This run uses the IHP SG13G2 PDK with a modified .lib file. The gates' delay, capacitance and power values were changed, so the results differ from those of the original IHP SG13G2. The other PDK files (.lef, .gds, wire RC) are unchanged.

[src/rtl/multicycle_controller.sv]
// Multicycle MIPS control FSM: sequences fetch/decode/execute/memory/writeback with one ALU and one memory port.
// Latency: outputs are combinational from state (plus mem_ready in FETCH, zero in pc_en); 3-5 cycles per instruction plus memory waits.
// Backpressure: memory states hold until mem_ready, abandoning to FETCH after MEM_TIMEOUT waits. Optional JUMP_EN macro builds the j instruction.
module multicycle_controller #(
  parameter int MEM_TIMEOUT = 15,
  parameter int STATE_W     = 4
) (
  input  logic               clk,
  input  logic               rst_n,
  input  logic [5:0]         op,
  input  logic               zero,
  input  logic               mem_ready,
  output logic               MemRead,
  output logic               MemWrite,
  output logic               IorD,
  output logic               IRWrite,
  output logic               RegDst,
  output logic               MemtoReg,
  output logic               RegWrite,
  output logic               ALUSrcA,
  output logic [1:0]         ALUSrcB,
  output logic [1:0]         ALUop,
  output logic [1:0]         PCSrc,
  output logic               PCWrite,
  output logic               branch,
  output logic               pc_en,
  output logic               illegal_op,
  output logic               mem_timeout,
  output logic [STATE_W-1:0] state
);

  typedef enum logic [3:0] {
    FETCH  = 4'd0,
    DECODE = 4'd1,
    MEMADR = 4'd2,
    MEMRD  = 4'd3,
    MEMWB  = 4'd4,
    MEMWR  = 4'd5,
    EXEC   = 4'd6,
    ALUWB  = 4'd7,
    BRANCH = 4'd8,
    ADDIEX = 4'd9,
    ADDIWB = 4'd10,
    JUMP   = 4'd11
  } state_t;

  localparam logic [5:0] OP_RTYPE = 6'b000000;
  localparam logic [5:0] OP_LW    = 6'b100011;
  localparam logic [5:0] OP_SW    = 6'b101011;
  localparam logic [5:0] OP_BEQ   = 6'b000100;
  localparam logic [5:0] OP_ADDI  = 6'b001000;
  localparam logic [5:0] OP_J     = 6'b000010;

  // A zero timeout leaves a 1-bit counter that never moves.
  localparam int              CNT_W = (MEM_TIMEOUT > 0) ? $clog2(MEM_TIMEOUT + 1) : 1;
  localparam logic [CNT_W-1:0] TMO  = CNT_W'(MEM_TIMEOUT);

  state_t           cur, nxt;
  logic [CNT_W-1:0] wait_cnt;
  logic             waiting;
  logic             tmo;

  always_ff @(posedge clk or negedge rst_n) begin
    if (!rst_n) begin
      cur <= FETCH;
    end else begin
      cur <= nxt;
    end
  end

  // Any transition (including a timeout re-entering FETCH) restarts the wait count.
  always_ff @(posedge clk or negedge rst_n) begin
    if (!rst_n) begin
      wait_cnt <= '0;
    end else if (nxt != cur || tmo) begin
      wait_cnt <= '0;
    end else if (waiting && MEM_TIMEOUT != 0) begin
      wait_cnt <= wait_cnt + 1'b1;
    end
  end

  always_comb begin
    nxt         = cur;
    MemRead     = 1'b0;
    MemWrite    = 1'b0;
    IorD        = 1'b0;
    IRWrite     = 1'b0;
    RegDst      = 1'b0;
    MemtoReg    = 1'b0;
    RegWrite    = 1'b0;
    ALUSrcA     = 1'b0;
    ALUSrcB     = 2'b00;
    ALUop       = 2'b00;
    PCSrc       = 2'b00;
    PCWrite     = 1'b0;
    branch      = 1'b0;
    illegal_op  = 1'b0;
    mem_timeout = 1'b0;

    waiting = ((cur == FETCH) || (cur == MEMRD) || (cur == MEMWR)) && !mem_ready;
    tmo     = waiting && (MEM_TIMEOUT != 0) && (wait_cnt == TMO);

    case (cur)
      FETCH: begin
        MemRead = 1'b1;
        ALUSrcB = 2'b01;
        IRWrite = mem_ready;
        PCWrite = mem_ready;
        if (mem_ready) nxt = DECODE;
      end
      DECODE: begin
        ALUSrcB = 2'b11;
        case (op)
          OP_LW, OP_SW: nxt = MEMADR;
          OP_RTYPE:     nxt = EXEC;
          OP_BEQ:       nxt = BRANCH;
          OP_ADDI:      nxt = ADDIEX;
`ifdef JUMP_EN
          OP_J:         nxt = JUMP;
`endif
          default: begin
            nxt        = FETCH;
            illegal_op = 1'b1;
          end
        endcase
      end
      MEMADR: begin
        ALUSrcA = 1'b1;
        ALUSrcB = 2'b10;
        nxt     = (op == OP_LW) ? MEMRD : MEMWR;
      end
      MEMRD: begin
        IorD    = 1'b1;
        MemRead = 1'b1;
        if (mem_ready) nxt = MEMWB;
      end
      MEMWB: begin
        MemtoReg = 1'b1;
        RegWrite = 1'b1;
        nxt      = FETCH;
      end
      MEMWR: begin
        IorD     = 1'b1;
        MemWrite = 1'b1;
        if (mem_ready) nxt = FETCH;
      end
      EXEC: begin
        ALUSrcA = 1'b1;
        ALUop   = 2'b10;
        nxt     = ALUWB;
      end
      ALUWB: begin
        RegDst   = 1'b1;
        RegWrite = 1'b1;
        nxt      = FETCH;
      end
      BRANCH: begin
        ALUSrcA = 1'b1;
        ALUop   = 2'b01;
        PCSrc   = 2'b01;
        branch  = 1'b1;
        nxt     = FETCH;
      end
      ADDIEX: begin
        ALUSrcA = 1'b1;
        ALUSrcB = 2'b10;
        nxt     = ADDIWB;
      end
      ADDIWB: begin
        RegWrite = 1'b1;
        nxt      = FETCH;
      end
`ifdef JUMP_EN
      JUMP: begin
        PCSrc   = 2'b10;
        PCWrite = 1'b1;
        nxt     = FETCH;
      end
`endif
      default: nxt = FETCH;
    endcase

    if (tmo) begin
      nxt         = FETCH;
      mem_timeout = 1'b1;
    end

    // While reset is asserted no strobe may reach the datapath or memory.
    if (!rst_n) begin
      MemRead     = 1'b0;
      MemWrite    = 1'b0;
      IRWrite     = 1'b0;
      PCWrite     = 1'b0;
      RegWrite    = 1'b0;
      branch      = 1'b0;
      illegal_op  = 1'b0;
      mem_timeout = 1'b0;
    end

    pc_en = PCWrite | (branch & zero);
  end

  assign state = STATE_W'(cur);

endmodule

[config.mk]
export PLATFORM = ihp-sg13g2
export DESIGN_NAME = multicycle_controller
export DESIGN_NICKNAME = d
export VERILOG_FILES = /design/src/rtl/multicycle_controller.sv
export SDC_FILE = /design/constraint.sdc
export NUM_CORES = 1
export LEC_CHECK = 0
export ABC_AREA = 1
export BUFFER_PORTS_ARGS = -buffer_cell sg13g2_buf_2
export CORE_AREA = 20 20 83 86
export CTS_CLUSTER_SIZE = 5
export DETAILED_ROUTE_END_ITERATION = 8
export DIE_AREA = 0 0 103 106
export LIB_FILES = /design/modified/sg13g2_stdcell_typ_1p20V_25C.lib
export PLACE_DENSITY = 0.7
export SYNTH_ARGS = -nofsm -noshare
export SYNTH_HDL_FRONTEND = slang
export SYNTH_SLANG_ARGS = --single-unit
[constraint.sdc]
create_clock -name clk -period 1.5 [get_ports clk]
set_clock_uncertainty 0.1 [all_clocks]
set_input_delay 0.15 -clock clk [delete_from_list [all_inputs] [get_ports clk]]
set_output_delay 0.15 -clock clk [all_outputs]
set_load 0.01 [all_outputs]
[ihp-sg13g2_excerpts/config.mk]
# Some lines of ihp-sg13g2/config.mk
# A value set with ?= is a default, which the design's own settings replace.
export DONT_USE_CELLS += \
sg13g2_lgcp_1 \
sg13g2_sighold \
sg13g2_slgcp_1 \
sg13g2_dfrbp_2
export IO_PLACER_V ?= Metal2
export IO_PLACER_H ?= Metal3
export CORE_MARGIN ?= 17.5
export PLACE_DENSITY ?= 0.65
export MIN_ROUTING_LAYER    ?= Metal2
export MAX_ROUTING_LAYER    ?= Metal5
[ihp-sg13g2_excerpts/tech.lef]
# Some lines of ihp-sg13g2/lef/sg13g2_tech.lef
LAYER Metal2
  TYPE ROUTING ;
  DIRECTION VERTICAL ;
  PITCH 0.48 ;
  WIDTH 0.20 ;
END Metal2
LAYER Metal3
  TYPE ROUTING ;
  DIRECTION HORIZONTAL ;
  PITCH 0.42 ;
  WIDTH 0.20 ;
END Metal3
LAYER Metal4
  TYPE ROUTING ;
  DIRECTION VERTICAL ;
  PITCH 0.48 ;
  WIDTH 0.20 ;
END Metal4
LAYER Metal5
  TYPE ROUTING ;
  DIRECTION HORIZONTAL ;
  PITCH 0.42 ;
  WIDTH 0.20 ;
END Metal5
# Some lines of ihp-sg13g2/lef/sg13g2_stdcell.lef
SITE CoreSite
  CLASS CORE ;
  SIZE 0.48 BY 3.78 ;
END CoreSite
[ihp-sg13g2_excerpts/setRC.tcl]
# Some lines of ihp-sg13g2/setRC.tcl
# kohm/um and pF/um, for estimates until the routed wires are extracted.
set_layer_rc -layer Metal2 -resistance 2.53519E-03 -capacitance 1.69121E-04
set_layer_rc -layer Metal3 -resistance 1.54329E-03 -capacitance 1.82832E-04
set_layer_rc -layer Metal4 -resistance 6.31424E-04 -capacitance 1.66454E-04
set_layer_rc -layer Metal5 -resistance 6.84051E-04 -capacitance 8.57431E-05
set_wire_rc -signal -resistance 2.07259E-03 -capacitance 1.73072E-04
set_wire_rc -clock -resistance 2.48603E-03 -capacitance 1.44812E-04
[ihp-sg13g2_excerpts/modified/cells.lib]
/* modified .lib: these are not the original PDK's values */
/* An excerpt, not the whole library; the values are the modified ones that the flow read. It holds,
   for a selection of cell families, the type with the most total area after synthesis (run 1). It
   also covers part of the worst setup path after synthesis (run 1). Delay tables are given for some
   arcs of that path, cut to the rows and columns near its slews and loads. Further tables are
   examples, with their first few index points only. Everything else is left out. */
/* /design/modified/sg13g2_stdcell_typ_1p20V_25C.lib (modified) */
library (sg13g2_stdcell_typ_1p20V_25C) {
  delay_model : table_lookup;
  capacitive_load_unit (1,pf);
  leakage_power_unit : "1pW";
  time_unit : "1ns";
  voltage_unit : "1V";
  input_threshold_pct_fall : 50;
  input_threshold_pct_rise : 50;
  nom_voltage : 1.2;
  output_threshold_pct_fall : 50;
  output_threshold_pct_rise : 50;
  slew_lower_threshold_pct_fall : 20;
  slew_lower_threshold_pct_rise : 20;
  slew_upper_threshold_pct_fall : 80;
  slew_upper_threshold_pct_rise : 80;
  power_lut_template (POWER_7x7ds1) {
    variable_1 : input_transition_time;
    variable_2 : total_output_net_capacitance;
  }
  lu_table_template (TIMING_DELAY_7x7ds1) {
    variable_1 : input_net_transition;
    variable_2 : total_output_net_capacitance;
  }
  power_lut_template (passive_POWER_7x1ds1) {
    variable_1 : input_transition_time;
  }
  cell (sg13g2_a21oi_1) {
    area : 9.072;
    cell_leakage_power : 157.978;
    pin (Y) {
      direction : "output";
      function : "!((A1*A2)+B1)";
      timing () {
        related_pin : "A1";
        timing_sense : negative_unate;
        timing_type : combinational;
        cell_rise (TIMING_DELAY_7x7ds1) {
          index_1 ("0.0186, 0.0966");
          index_2 ("0.001, 0.0234, 0.039");
          values ( \
            "0.0647361, 0.24661, 0.370856", \
            "0.100254, 0.291404, 0.416234" \
          );
        }
      }
    }
    pin (A1) {
      direction : "input";
      capacitance : 0.00346601;
      rise_capacitance : 0.00343381;
      fall_capacitance : 0.00349821;
    }
    pin (A2) {
      direction : "input";
      capacitance : 0.00350691;
      rise_capacitance : 0.00356019;
      fall_capacitance : 0.00345363;
    }
    pin (B1) {
      direction : "input";
      capacitance : 0.00331003;
      rise_capacitance : 0.00339112;
      fall_capacitance : 0.00322896;
    }
  }
  cell (sg13g2_and2_1) {
    area : 9.072;
    cell_leakage_power : 352.282;
    pin (X) {
      direction : "output";
      function : "(A*B)";
      timing () {
        related_pin : "A";
        timing_sense : positive_unate;
        timing_type : combinational;
        cell_rise (TIMING_DELAY_7x7ds1) {
          index_1 ("0.0186, 0.0966, 0.174");
          index_2 ("0.001, 0.0234");
          values ( \
            "0.0722643, 0.147239", \
            "0.107351, 0.183387", \
            "0.130376, 0.207313" \
          );
        }
      }
    }
    pin (A) {
      direction : "input";
      capacitance : 0.00269511;
      rise_capacitance : 0.00269703;
      fall_capacitance : 0.00269318;
    }
    pin (B) {
      direction : "input";
      capacitance : 0.00268829;
      rise_capacitance : 0.00274487;
      fall_capacitance : 0.0026317;
    }
  }
  cell (sg13g2_buf_1) {
    area : 7.2576;
    cell_leakage_power : 154.444;
    pin (X) {
      direction : "output";
      function : "A";
      timing () {
        related_pin : "A";
        timing_sense : positive_unate;
        timing_type : combinational;
        cell_rise (TIMING_DELAY_7x7ds1) {
          index_1 ("0.0186, 0.0966");
          index_2 ("0.001, 0.0234, 0.039");
          values ( \
            "0.0770364, 0.178738, 0.246281", \
            "0.12861, 0.231303, 0.298956" \
          );
        }
      }
    }
    pin (A) {
      direction : "input";
      capacitance : 0.0024671;
      rise_capacitance : 0.00249908;
      fall_capacitance : 0.00243511;
    }
  }
  cell (sg13g2_dfrbpq_1) {
    area : 48.9888;
    cell_leakage_power : 1174.19;
    pin (Q) {
      direction : "output";
      function : "IQ";
      timing () {
        related_pin : "CLK";
        timing_sense : non_unate;
        timing_type : rising_edge;
        cell_rise (TIMING_DELAY_7x7ds1) {
          index_1 ("0.0186, 0.0966");
          index_2 ("0.0234, 0.039, 0.0648, 0.108");
          values ( \
            "0.31461, 0.376118, 0.478174, 0.647923", \
            "0.368777, 0.43045, 0.531997, 0.701859" \
          );
        }
      }
    }
    pin (CLK) {
      direction : "input";
      capacitance : 0.00307434;
      rise_capacitance : 0.00329598;
      fall_capacitance : 0.00281577;
      internal_power () {
        rise_power (passive_POWER_7x1ds1) {
          index_1 ("0.0186, 0.0966");
          values ( \
            "0.00640714, 0.00618309" \
          );
        }
      }
    }
    pin (D) {
      direction : "input";
      capacitance : 0.00157578;
      rise_capacitance : 0.00156458;
      fall_capacitance : 0.00158699;
    }
    pin (RESET_B) {
      direction : "input";
      capacitance : 0.00564619;
      rise_capacitance : 0.00565721;
      fall_capacitance : 0.005637;
    }
    ff (IQ,IQN) {
      clear : "RESET_B'";
      clocked_on : "CLK";
      next_state : "D";
    }
  }
  cell (sg13g2_inv_1) {
    area : 5.4432;
    cell_leakage_power : 122.856;
    pin (Y) {
      direction : "output";
      function : "!(A)";
    }
    pin (A) {
      direction : "input";
      capacitance : 0.00341227;
      rise_capacitance : 0.00347385;
      fall_capacitance : 0.00335069;
    }
  }
  cell (sg13g2_inv_4) {
    area : 10.8864;
    pin (Y) {
      direction : "output";
      function : "!(A)";
      timing () {
        related_pin : "A";
        timing_sense : negative_unate;
        timing_type : combinational;
        cell_rise (TIMING_DELAY_7x7ds1) {
          index_1 ("0.0966, 0.174");
          index_2 ("0.001, 0.0936");
          values ( \
            "0.0577828, 0.235893", \
            "0.0706259, 0.298232" \
          );
        }
      }
    }
    pin (A) {
      direction : "input";
      capacitance : 0.0133531;
      rise_capacitance : 0.0135925;
      fall_capacitance : 0.0131136;
    }
  }
  cell (sg13g2_nand2_1) {
    area : 7.2576;
    cell_leakage_power : 102.369;
    pin (Y) {
      direction : "output";
      function : "!(A*B)";
      internal_power () {
        related_pin : "B";
        rise_power (POWER_7x7ds1) {
          index_1 ("0.0186, 0.0966");
          index_2 ("0.001, 0.0234, 0.039");
          values ( \
            "0.00166879, 0.00179501, 0.0017739", \
            "0.00153828, 0.00167855, 0.001683" \
          );
        }
      }
    }
    pin (A) {
      direction : "input";
      capacitance : 0.00317452;
      rise_capacitance : 0.0032204;
      fall_capacitance : 0.00312864;
    }
    pin (B) {
      direction : "input";
      capacitance : 0.00327593;
      rise_capacitance : 0.00340563;
      fall_capacitance : 0.00314622;
    }
  }
  cell (sg13g2_nand2_2) {
    area : 10.8864;
    pin (Y) {
      direction : "output";
      function : "!(A*B)";
      timing () {
        related_pin : "A";
        timing_sense : negative_unate;
        timing_type : combinational;
        cell_fall (TIMING_DELAY_7x7ds1) {
          index_1 ("0.0186, 0.0966");
          index_2 ("0.001, 0.0468");
          values ( \
            "0.0335884, 0.155469", \
            "0.0588837, 0.205561" \
          );
        }
      }
    }
    pin (A) {
      direction : "input";
      capacitance : 0.00615078;
      rise_capacitance : 0.00625264;
      fall_capacitance : 0.00604893;
    }
    pin (B) {
      direction : "input";
      capacitance : 0.00628444;
      rise_capacitance : 0.00654754;
      fall_capacitance : 0.00602135;
    }
  }
  cell (sg13g2_nor2_1) {
    area : 7.2576;
    cell_leakage_power : 106.971;
    pin (Y) {
      direction : "output";
      function : "!(A+B)";
      internal_power () {
        related_pin : "B";
        rise_power (POWER_7x7ds1) {
          index_1 ("0.0186, 0.0966, 0.174");
          index_2 ("0.001, 0.0234, 0.039");
          values ( \
            "0.00197527, 0.00234472, 0.00234694", \
            "0.0019015, 0.00212074, 0.00215215", \
            "0.00203776, 0.00210118, 0.00211801" \
          );
        }
      }
    }
    pin (A) {
      direction : "input";
      capacitance : 0.00361841;
      rise_capacitance : 0.00358449;
      fall_capacitance : 0.00365232;
    }
    pin (B) {
      direction : "input";
      capacitance : 0.00347368;
      rise_capacitance : 0.0035614;
      fall_capacitance : 0.00338595;
    }
  }
  cell (sg13g2_nor3_1) {
    area : 9.072;
    pin (Y) {
      direction : "output";
      function : "!(A+B+C)";
      timing () {
        related_pin : "A";
        timing_sense : negative_unate;
        timing_type : combinational;
        cell_rise (TIMING_DELAY_7x7ds1) {
          index_1 ("0.0186, 0.0966");
          index_2 ("0.001, 0.0234");
          values ( \
            "0.0829079, 0.29765", \
            "0.110527, 0.327223" \
          );
        }
      }
    }
    pin (A) {
      direction : "input";
      capacitance : 0.00358307;
      rise_capacitance : 0.00353445;
      fall_capacitance : 0.00363167;
    }
    pin (B) {
      direction : "input";
      capacitance : 0.00359649;
      rise_capacitance : 0.00358505;
      fall_capacitance : 0.00360794;
    }
    pin (C) {
      direction : "input";
      capacitance : 0.00344952;
      rise_capacitance : 0.00354165;
      fall_capacitance : 0.00335739;
    }
  }
  cell (sg13g2_o21ai_1) {
    area : 9.072;
    cell_leakage_power : 226.686;
    pin (Y) {
      direction : "output";
      function : "!((A1+A2)*B1)";
      timing () {
        related_pin : "A1";
        timing_sense : negative_unate;
        timing_type : combinational;
        cell_rise (TIMING_DELAY_7x7ds1) {
          index_1 ("0.0186, 0.0966");
          index_2 ("0.001, 0.0234, 0.039");
          values ( \
            "0.0715204, 0.239281, 0.354153", \
            "0.102023, 0.273954, 0.389129" \
          );
        }
      }
    }
    pin (A1) {
      direction : "input";
      capacitance : 0.00411329;
      rise_capacitance : 0.0042263;
      fall_capacitance : 0.00400028;
    }
    pin (A2) {
      direction : "input";
      capacitance : 0.00407553;
      rise_capacitance : 0.0043036;
      fall_capacitance : 0.00384747;
    }
    pin (B1) {
      direction : "input";
      capacitance : 0.00391575;
      rise_capacitance : 0.00402554;
      fall_capacitance : 0.00380596;
    }
  }
  cell (sg13g2_tielo) {
    area : 7.2576;
    cell_leakage_power : 134.207;
    pin (L_LO) {
      direction : "output";
      function : "0";
    }
  }
  cell (sg13g2_xnor2_1) {
    area : 14.5152;
    cell_leakage_power : 381.743;
    pin (Y) {
      direction : "output";
      function : "!(A^B)";
      timing () {
        related_pin : "A";
        timing_sense : non_unate;
        timing_type : combinational;
        cell_rise (TIMING_DELAY_7x7ds1) {
          index_1 ("0.0186, 0.0966");
          index_2 ("0.001, 0.0234");
          values ( \
            "0.0652753, 0.223698", \
            "0.0983254, 0.2623" \
          );
        }
      }
    }
    pin (A) {
      direction : "input";
      capacitance : 0.0084889;
      rise_capacitance : 0.00853902;
      fall_capacitance : 0.00843879;
    }
    pin (B) {
      direction : "input";
      capacitance : 0.00768335;
      rise_capacitance : 0.00771551;
      fall_capacitance : 0.00765119;
    }
  }
}
(results with the modified .lib)
==> Word level (Yosys, flattened, before mapping) <==
Cells that the tools add are included.
{ "word_totals": {"reg_bits": 8, "latch_bits": 0, "mem_bits_rw": 0, "mem_bits_ro": 0, "input_bits": 10, "out_inout_bits": 23, "wordCells": 68, "n_memories": 0} }
{ "op_classes": {"addsub": 1, "mul": 0, "div_mod_pow": 0, "magnitude_cmp": 0, "eq_ne": 16, "shifts": 0, "muxes": 31, "bitwise": 2, "reduce_logical": 16} }
{ "op_table": {"columns": ["op", "count"], "rows": [
  ["4-bit case mux with 7 select lines", 1],
  ["4-bit 2-to-1 mux", 6],
  ["1-bit 2-to-1 mux", 20],
  ["4-bit by 3-bit equality test with 1-bit output, second input constant", 4],
  ["4-bit equality test, second input constant", 4],
  ["4-bit case mux with 4 select lines", 1],
  ["6-bit equality test, second input constant", 2],
  ["4-bit by 2-bit equality test with 1-bit output, second input constant", 2],
  ["2-bit OR reduction", 4],
  ["6-bit by 3-bit equality test with 1-bit output, second input constant", 1],
  ["6-bit by 4-bit equality test with 1-bit output, second input constant", 1],
  ["6-bit zero test", 1],
  ["2-bit case mux with 3 select lines", 1],
  ["5-bit OR reduction", 1],
  ["4-bit by 1-bit adder with 4-bit output, second input constant", 1],
  ["4-bit by 1-bit equality test with 1-bit output, second input constant", 1],
  ["4-bit zero test", 1],
  ["4-bit inequality test", 1],
  ["2-bit case mux with 2 select lines", 1],
  ["4-bit OR reduction", 1],
  ["1-bit logical OR", 3],
  ["3-bit 2-to-1 mux", 1],
  ["3-bit OR reduction", 1],
  ["1-bit logical AND", 2],
  ["other kinds (4)", 4]
]} }

==> Longest topological paths before layout <==
Gate-level depths: netlist (run 1).
{ "logic_depth": {"ltp_word": 9, "depth_mapped": 11, "depth_no_buf": 11} }

==> Least setup slack after synthesis (run 1) <==
No wires, ideal clock.
{ "synth_timing": {"path_type": "register to register", "from": "register cur[2] (netlist: state[2])", "to": "register wait_cnt[1]", "setup_time_ns": 0.189, "arrival_ns": 1.310, "required_time_ns": 1.211, "setup_slack_ns": -0.099, "path_stages_with_launch": 10, "path_buffers": 0, "period_less_slack_ns": 1.599, "cell_sequence": "dfrbpq_1 nor2b_2 nand2_2 nand3_1 nand2_2 inv_4 nor2_2 nor2_2 nor2_2 nor3_1"} }
{ "synth_via": {"elab_chain_len": 9, "word_cells_on_any_way": 20, "cone_classes": "eq/ne (7); mux (6); reduce/logical (7)"} }
{ "synth_rtl": {"columns": ["element", "line_no", "text"], "rows": [
  ["start: declaration", "58", "state_t cur, nxt;"],
  ["start signal: assignment", "67", "cur <= nxt;"],
  ["4-bit by 2-bit equality test with 1-bit output or 4-bit zero test (tied branches)", "100, 103", null],
  ["1-bit logical OR (2 in series)", "100", "waiting = ((cur == FETCH) || (cur == MEMRD) || (cur == MEMWR)) && !mem_ready;"],
  ["1-bit logical AND", "100", null],
  ["1-bit logical AND", "101", "tmo = waiting && (MEM_TIMEOUT != 0) && (wait_cnt == TMO);"],
  ["4-bit 2-to-1 mux (*)", "183", "if (tmo) begin"],
  ["net nxt[2]", "58", null],
  ["4-bit inequality test (*)", "75", "end else if (nxt != cur || tmo) begin"],
  ["1-bit logical OR (*)", "75", null],
  ["4-bit 2-to-1 mux or 2-bit nonzero test (tied branches)", null, null],
  ["end signal: assignment", "78", "wait_cnt <= wait_cnt + 1'b1;"],
  ["end: declaration", "59", "logic [CNT_W-1:0] wait_cnt;"]
]} }
Mark *: on every way through the listed nets, which the timed path passes. The rest lies on a longest branch.
A chain may end at the register's enable or synchronous reset.

==> Worst setup path after layout (run 1) <==
{ "layout_timing": {"from": "register cur[0] (netlist: state[0])", "to": "register wait_cnt[1]"} }
Same word-level chain as after synthesis.

==> Use of the excerpt's cells after synthesis (run 1) <==
{ "synth_cell_usage": {"columns": ["cell_type", "count", "total_area_um2"], "rows": [
  ["dfrbpq_1", 8, 391.9],
  ["nor2_1", 21, 152.4],
  ["nand2_1", 14, 101.6],
  ["nand2_2", 9, 98.0],
  ["nor3_1", 10, 90.7],
  ["inv_1", 11, 59.9],
  ["xnor2_1", 2, 29.0],
  ["and2_1", 3, 27.2],
  ["buf_1", 3, 21.8],
  ["inv_4", 2, 21.8],
  ["a21oi_1", 2, 18.1],
  ["o21ai_1", 1, 9.1],
  ["tielo", 1, 7.3],
  ["types not in the excerpt (9)", 30, 319.3],
  ["all cells", 117, 1348.1]
]} }

==> Worst setup path after synthesis (run 1), arc by arc <==
No wires, ideal clock.
{ "synth_path_start": {"path_type": "register to register", "launch_clk_at_ns": 0.0000} }
{ "synth_arcs": {"columns": ["cell_type", "pins", "edge_in_out", "input_slew_ns", "load_pF", "cell_delay_ns"], "rows": [
  ["dfrbpq_1", "CLK -> Q", "rise -> rise", 0.0000, 0.0411, 0.3715],
  ["nor2b_2", "B_N -> Y", "rise -> rise", 0.2471, 0.0253, 0.2506],
  ["nand2_2", "B -> Y", "rise -> fall", 0.1479, 0.0096, 0.1086],
  ["nand3_1", "A -> Y", "fall -> rise", 0.0698, 0.0062, 0.0715],
  ["nand2_2", "A -> Y", "rise -> fall", 0.0712, 0.0289, 0.1350],
  ["inv_4", "A -> Y", "fall -> rise", 0.1242, 0.0140, 0.0899],
  ["nor2_2", "A -> Y", "rise -> fall", 0.0734, 0.0081, 0.0578],
  ["nor2_2", "B -> Y", "fall -> rise", 0.0420, 0.0068, 0.0606],
  ["nor2_2", "B -> Y", "rise -> fall", 0.0691, 0.0145, 0.0614],
  ["nor3_1", "A -> Y", "fall -> rise", 0.0615, 0.0016, 0.1036]
]} }
{ "synth_path_end": {"arrival_ns": 1.3103, "required_time_ns": 1.2108, "setup_slack_ns": -0.0994} }

(results with the modified .lib)
==> results.tsv, run 1 <==
metric	value	unit
status	complete, but fails checks	
failed_checks	setup timing	
whs	0.137	ns
ys.warnings.count	1	
cp_slowest_stage_delay	0.38	ns
yosys-top-cells-area	dfrbpq_1, nor2_1, nand2_1	
worst_ep_required_time	1.49	ns
fin_area	2170	µm²
io_buffers	31	
drive_above_1_share	0.489	
numClockSinks	8	
cts_made_buffers	3	
drt-pass1-iter-count	4	
nets	202	
setup_viol	21	
path_class	reg -> reg	
drc	0	
synth_cell_type_count	22	
syn_nets	127	
io_pins	33	
grt.metal4_usage	0	
endpoint_kind	flop	
ant_nets	0	
p_per_area	266	nW/µm²
reg2reg_slack	-0.24	ns
antenna_found_initial	0	
grt_util_metal2	0.149	
slew_headroom	0.902	
drtIter0Drc	89	
busiest_layer	Metal2	
p_total	576	µW
antenna_cells	0	
hpwl	2.99	mm
worst_pin_slew	0.245	ns
fin_crit	1.74	ns
syn_avg_cell_area	11.5	µm²
die_area	10900	µm²
htree_levels	1	
worstSetupStartpointType	flop	
setup_ws	-0.243	ns
die-height	106	µm
taps	0	
die_width	103	µm
cts.clk_slew.worst_paths	0.09	ns
crit_chain	inv_4, nor2_2, nand3_1, buf_1, nand3_1, nor3_2, nor2_2, nor2_2, nor2_2, nor3_2	
max-cap-violations	0	
drt_wl_total	4.00	mm
clock_latency	0.26	ns
first_global_vias	1002	
tritoncts	done	
fin_crit_sh	1.16	
grt_pass1_wl	6.20	mm
report.final.slew_viol_count	0	
post_drt_wl_per_cell	21.1	µm
cts-root-buf	buf_2	
synthToLayoutAreaGrowth	61.0	%
globalRoutemetal3Util	0.0691	
cpMostUsedCell	nor2_2	
layout_common_cells	buf_2, buf_1, nand2_2	
synth_area	1350	µm²
drv_fanout	0	
rsz0062_at_grt	true	
slowest_stage	dfrbpq_2	
core-area	3770	µm²
yosysTopAreaCellShare	0.291	
hold_path_class	in -> async	
ys_seq_area_frac	0.291	
grt-ovfl-total	0	
initial_utilization	0.357	
placed_area	1830	µm²
gp_congestion	0.541	
max_freq	574	MHz
dr_total_vias	1004	
rows	16	
ys_ff_latch	8	
grt_max_degree	7	
synthCells	117	
clk_path_buf_depth	2	
yosys.area.top_type	dfrbpq_1	
arrival	1.73	ns
cp_max_fo	5	
p_leak	233	nW
hold_viol	0	
finalSetupTns	-3.06	ns
via_per_inst	5.28	
grt.total_usage	0.0513	
ir_worst_vdd	1.15	mV
layout_commonest_cell	buf_2	
## report_power, final
group          switching (mW)  internal, mW
sequential             0.0210         0.197
clock                  0.0505        0.0296
combinational           0.164         0.113
total                   0.236         0.340
## per-layer routing
metal | routed length, µm | share of wire
Metal2 | 2370 | 0.59
Metal4 | 185 | 0.046
Metal3 | 1440 | 0.36
Metal5 | 0 | 0
## state kept, by name, summed over array words and instances (netlist names)
name	cells
wait_cnt	4
state	4
## cell usage after synthesis
library cell	count
a21o_1	1
a21oi_1	2
a221oi_1	1
and2_1	3
buf_1	3
dfrbpq_1	8
inv_1	11
inv_4	2
nand2_1	14
nand2_2	9
nand2b_1	3
nand3_1	11
nand4_1	1
nor2_1	21
nor2_2	6
nor2b_1	3
nor2b_2	1
nor3_1	10
nor3_2	3
o21ai_1	1
tielo	1
xnor2_1	2
## path summary, 6_finish.rpt
check                                            from                     to  cells past startpoint
worst max-delay path               state[0]$_DFF_PN0_  wait_cnt[1]$_DFF_PN0_                     10
worst min-delay path                            rst_n     state[3]$_DFF_PN0_                      1
worst max register to register     state[0]$_DFF_PN0_  wait_cnt[1]$_DFF_PN0_                     10
worst min register to register  wait_cnt[2]$_DFF_PN0_  wait_cnt[2]$_DFF_PN0_                      3
max in group asynchronous                       rst_n  wait_cnt[1]$_DFF_PN0_                      2
min in group clk                                op[3]     state[2]$_DFF_PN0_                      5
## area by class of cell
class	count	area (µm²)
timing repair buffer	73	693
inverter	13	88.9
clock buffer	3	27.2
multi-input combinational	92	954
tie	1	7.26
fill	239	1600
sequential	8	399
## what timing repair did
action	4_1_cts	5_1_grt
hold buffers	0	0
gates resized for setup	28	8
setup buffers	12	3
pin swaps	23	6
setup endpoints to repair	21	24
## worst max-delay path: cells and delay by family, from the launching register on
family,cells,cell delay (ns)
buffers and inverters,2,0.27
and+or+nand+nor,8,0.82
DFF,1,0.38
## logic make-up (layout without fill, tap and decap cells)
| group | after synthesis | count (layout) | share of synthesized area |
|---|---|---|---|
| and+or+nand+nor | 85 | 85 | 0.565 |
| other | 1 | 1 | 0.00538 |
| buffers and inverters | 16 | 89 | 0.0767 |
| xor gates and xnor gates | 2 | 2 | 0.0215 |
| AOI/OAI and AO/OA | 5 | 5 | 0.0404 |
| DFF | 8 | 8 | 0.291 |
## stage by stage
step / setup slack (ns) / util / instances
2_1_floorplan: 0.0000512 / - / 117
3_5_place_dp: -0.149 / 0.485 / 174
3_3_place_gp: -0.114 / 0.485 / 174
5_1_grt: -0.355 / 0.575 / 190
6_report: -0.243 / 0.575 / 190
4_1_cts: -0.202 / 0.554 / 187
Note: power is estimated with default switching activity, not from simulation.
==> inputs of run 2 (changes only) <==
- PLACE_DENSITY: 0.7 -> 0.67
- clock period: 1.5 -> 2.25 ns (I/O delays scaled with it)
(results with the modified .lib)
==> results.tsv, run 2 (same netlist as run 1, synthesis figures left out) <==
metric	value	unit	change
die_width	103	µm	unchanged
p_per_area	192	nW/µm²	-28%
initial_utilization	0.357		unchanged
cts_made_buffers	3		unchanged
drtIter0Drc	62		-30%
finalSetupTns	0	ns	+3.06 ns
max-cap-violations	0		unchanged
cp_max_fo	8		+3
cts.clk_slew.worst_paths	0.07	ns	-0.02 ns
core-area	3770	µm²	unchanged
via_per_inst	5.49		+3.9%
hpwl	2.78	mm	-7.1%
ir_worst_vdd	0.571	mV	-51%
ctsHoldBuffers	0		unchanged
drive_above_1_share	0.369		-0.120
drv_fanout	0		unchanged
grt-ovfl-total	0		unchanged
ant_nets	0		unchanged
dr_total_vias	818		-19%
die-height	106	µm	unchanged
grt_max_degree	9		+2
grt_pass1_wl	5.05	mm	-19%
drt_wl_total	3.15	mm	-21%
p_leak	303	nW	+30%
rsz0062_at_grt	false		
nets	161		-20%
clk_path_buf_depth	2		unchanged
setup_viol	0		-100%
antenna_cells	0		unchanged
layout_commonest_cell	buf_2		
critPathTopFamily	simple AND/OR/NAND/NOR gates		
post_drt_wl_per_cell	21.1	µm	+0.24%
fin_crit_sh	0.861		
arrival	1.61	ns	-0.12 ns
io_buffers	31		unchanged
slew_headroom	0.852		-0.0508
cp_slowest_stage_delay	0.45	ns	+0.07 ns
clock_latency	0.25	ns	about the same
worst_ep_required_time	1.92	ns	+0.43 ns
report.final.slew_viol_count	0		unchanged
drc	0		unchanged
gp_congestion	0.539		-0.48%
postCtsSetupBuffers	0		-12
grt.total_usage	0.0410		-0.0103
hold_path_class	in -> reg		
cts-root-buf	buf_2		
first_global_vias	842		-16%
path_class	reg -> out		
io_pins	33		unchanged
tritoncts	done		
ctsResizeCount	0		-100%
taps	0		unchanged
die_area	10900	µm²	unchanged
antenna_found_initial	0		unchanged
whs	0.354	ns	+0.217 ns
drt-pass1-iter-count	4		unchanged
cpMostUsedCell	nand2_2		
hold_viol	0		unchanged
endpoint_kind	output port		
path_buf_inv	1		-1
rows	16		unchanged
htree_levels	1		unchanged
synthToLayoutAreaGrowth	21.8	%	
slowest_stage	dfrbpq_1		
status	complete, no violations		
max_freq	516	MHz	
layout_common_cells	buf_2, nor2_1, nand2_1		
fin_crit	1.94	ns	
worstSetupStartpointType	flop		
crit_chain	nor2b_2, nand2_2, nand3_1, nand2_2, nor2_1, buf_2		
worst_pin_slew	0.372	ns	+0.127 ns
numClockSinks	8		unchanged
-- run 2: per-stage QoR --
| step | total power, mW | setup slack (ns) | utilization | std cells | cell area [µm²] |
|---|---|---|---|---|---|
| 2_1_floorplan | 0.228 | 0.651 | - | 117 | 1350 |
| 3_3_place_gp | 0.268 | 0.477 | 0.428 | 146 | 1610 |
| 3_5_place_dp | 0.269 | 0.437 | 0.428 | 146 | 1610 |
| 4_1_cts | 0.317 | 0.297 | 0.435 | 149 | 1640 |
| 5_1_grt | 0.339 | 0.162 | 0.435 | 149 | 1640 |
| 6_report | 0.315 | 0.313 | 0.435 | 149 | 1640 |
-- run 2: worst paths after layout --
kind	startpoint	to	slack, ns	cells after the start
worst max register to register	state[2]$_DFF_PN0_	wait_cnt[1]$_DFF_PN0_	0.39	10
worst min-delay path	op[2]	state[2]$_DFF_PN0_	0.35	4
worst min register to register	wait_cnt[0]$_DFF_PN0_	wait_cnt[0]$_DFF_PN0_	0.38	1
max in group asynchronous	rst_n	wait_cnt[2]$_DFF_PN0_	1.39	2
worst max-delay path	state[2]$_DFF_PN0_	mem_timeout	0.31	6
min in group asynchronous	rst_n	wait_cnt[0]$_DFF_PN0_	0.63	2
-- run 2: layout make-up --
| class | count | area (µm²) |
|---|---|---|
| inverters | 13 | 81.6 |
| flip-flops and latches | 8 | 392 |
| repair buffers | 32 | 288 |
| multi-input cells | 92 | 846 |
| tie cells | 1 | 7.26 |
| clock buffers | 3 | 27.2 |
| fillers | 260 | 2130 |
-- run 2: power breakdown --
group | total (mW) | switching [mW] | internal [mW]
Combinational | 0.113 | 0.0708 | 0.0423
Sequential | 0.153 | 0.0218 | 0.131
Clock | 0.0492 | 0.0293 | 0.0197
Total | 0.315 | 0.122 | 0.193
-- run 2: metal layers --
layer	track usage	wire length [µm]
Metal2	0.103	1740
Metal3	0.0662	1360
Metal4	0	46
Metal5	0	0
-- run 2: worst register-to-register path, delay by kind of cell, from the launching register on --
| family | cells | stage delay [ns] |
|---|---|---|
| simple gates | 10 | 1.12 |
| flops | 1 | 0.45 |
==> inputs of run 3 (changes only) <==
- PLACE_DENSITY: 0.67 -> unset
- RECOVER_POWER: unset -> 50
(results with the modified .lib)
==> results.tsv, run 3 (same netlist as run 1, synthesis figures left out) <==
metric	value	unit	change
drt-pass1-iter-count	4		unchanged
dr_total_vias	815		-0.37%
tritoncts	done		
worst_ep_required_time	1.92	ns	about the same
hold_viol	0		unchanged
clk_path_buf_depth	2		unchanged
ctsHoldBuffers	0		unchanged
status	complete, no violations		
endpoint_kind	output port		
rows	16		unchanged
crit_chain	nor2b_2, nand2_2, nand3_1, nand2_2, nor2_1, buf_2		
die-height	106	µm	unchanged
die_width	103	µm	unchanged
final_cells	149		unchanged
post_drt_wl_per_cell	21.7	µm	+2.7%
p_leak	300	nW	-1.2%
reg2reg_depth	9		-1
placed_area	1610	µm²	unchanged
cp_slowest_stage_delay	0.45	ns	about the same
hold_path_depth	4		unchanged
hold_path_class	in -> reg		
io_pins	33		unchanged
grt.total_usage	0.0399		-0.00116
clock_latency	0.26	ns	about the same
setup_viol	0		unchanged
drt_wl_total	3.23	mm	+2.7%
fin_crit	1.99	ns	+0.0508 ns
cp.depth	6		unchanged
layout_common_cells	buf_2, nor2_1, nand2_1		
htree_levels	1		unchanged
path_class	reg -> out		
path_buf_inv	1		unchanged
slew_headroom	0.849		-0.00255
setup_ws	0.262	ns	-0.0508 ns
taps	0		unchanged
grt_max_degree	9		unchanged
critPathTopFamily	simple AND/OR/NAND/NOR gates		
worstSetupStartpointType	flop		
arrival	1.66	ns	+0.05 ns
pre_cts_ws	0.433	ns	-0.00438 ns
cts.clk_slew.worst_paths	0.08	ns	about the same
grt-ovfl-total	0		unchanged
drtIter0Drc	38		-39%
via_per_inst	5.47		-0.37%
drive_above_1_share	0.309		-0.0604
antenna_found_initial	0		unchanged
numClockSinks	8		unchanged
antenna_cells	0		unchanged
hpwl	2.76	mm	-0.51%
grt_pass1_wl	4.82	mm	-4.6%
ant_nets	0		unchanged
io_buffers	31		unchanged
drc	0		unchanged
slowest_stage	dfrbpq_1		
layout_commonest_cell	buf_2		
fin_area	1620	µm²	-1.1%
postCtsSetupBuffers	0		unchanged
p_per_area	195	nW/µm²	+1.7%
report.final.slew_viol_count	0		unchanged
rsz0062_at_grt	false		
max-cap-violations	0		unchanged
cpMostUsedCell	nand2_2		
ir_worst_vdd	1.23	mV	+110%
first_global_vias	782		-7.1%
initial_utilization	0.357		unchanged
place_inst	146		unchanged
finalSetupTns	0	ns	unchanged
synthToLayoutAreaGrowth	20.5	%	
cts_made_buffers	3		unchanged
cp_max_fo	8		unchanged
gp_congestion	0.539		+0.15%
core-area	3770	µm²	unchanged
whs	0.330	ns	-0.0240 ns
nets	161		unchanged
die_area	10900	µm²	unchanged
drv_fanout	0		unchanged
max_freq	503	MHz	-2.6%
worst_pin_slew	0.378	ns	+0.00639 ns
cts-root-buf	buf_2		
ctsResizeCount	0		unchanged
reg2reg_slack	0.35	ns	-0.04 ns
fin_crit_sh	0.884		+0.0226
[run 3: changes by cell type in the layout (fill, tap and decap cells not counted)]
cell,delta
buf_1,+8
buf_2,-8
nand2_1,+1
nand2_2,-1
[run 3: final timing paths]
check | startpoint | to
hold / removal | op[2] | state[2]$_DFF_PN0_
setup reg to reg | state[1]$_DFF_PN0_ | wait_cnt[3]$_DFF_PN0_
hold reg to reg | wait_cnt[0]$_DFF_PN0_ | wait_cnt[0]$_DFF_PN0_
max in group asynchronous | rst_n | state[2]$_DFF_PN0_
setup / recovery | state[2]$_DFF_PN0_ | mem_timeout
min in group asynchronous | rst_n | wait_cnt[0]$_DFF_PN0_
[run 3: power by group]
| group | internal [mW] | switching [mW] |
|---|---|---|
| combinational | 0.0409 | 0.0696 |
| clock | 0.0197 | 0.0332 |
| sequential | 0.131 | 0.0226 |
| total | 0.191 | 0.125 |
[run 3: layer usage]
layer   GRT usage  up-vias  routed length (µm)
Metal2      0.106      357                1810
Metal3     0.0592       18                1340
Metal5          0        -                   0
Metal1          -      440                   -
Metal4    0.00184        0                  76
[run 3: area by class of cell]
class	instances	area [µm²]
Clock buffer	3	27.2
Fill cell	271	2150
Inverter	13	81.6
Multi-Input combinational cell	92	842
Sequential cell	8	392
Tie cell	1	7.26
Timing Repair Buffer	32	274
[run 3: per-stage QoR]
step	utilization	power [mW]
after floorplan	-	0.228
after global placement	0.428	0.268
after detailed placement	0.428	0.269
after CTS	0.435	0.319
after global routing	0.430	0.332
final	0.430	0.317
[run 3: worst min-delay path, delay by kind of cell]
| family | cells | cell delay (ns) |
|---|---|---|
| simple gates | 3 | 0.29 |
| buf+inv | 1 | 0.13 |
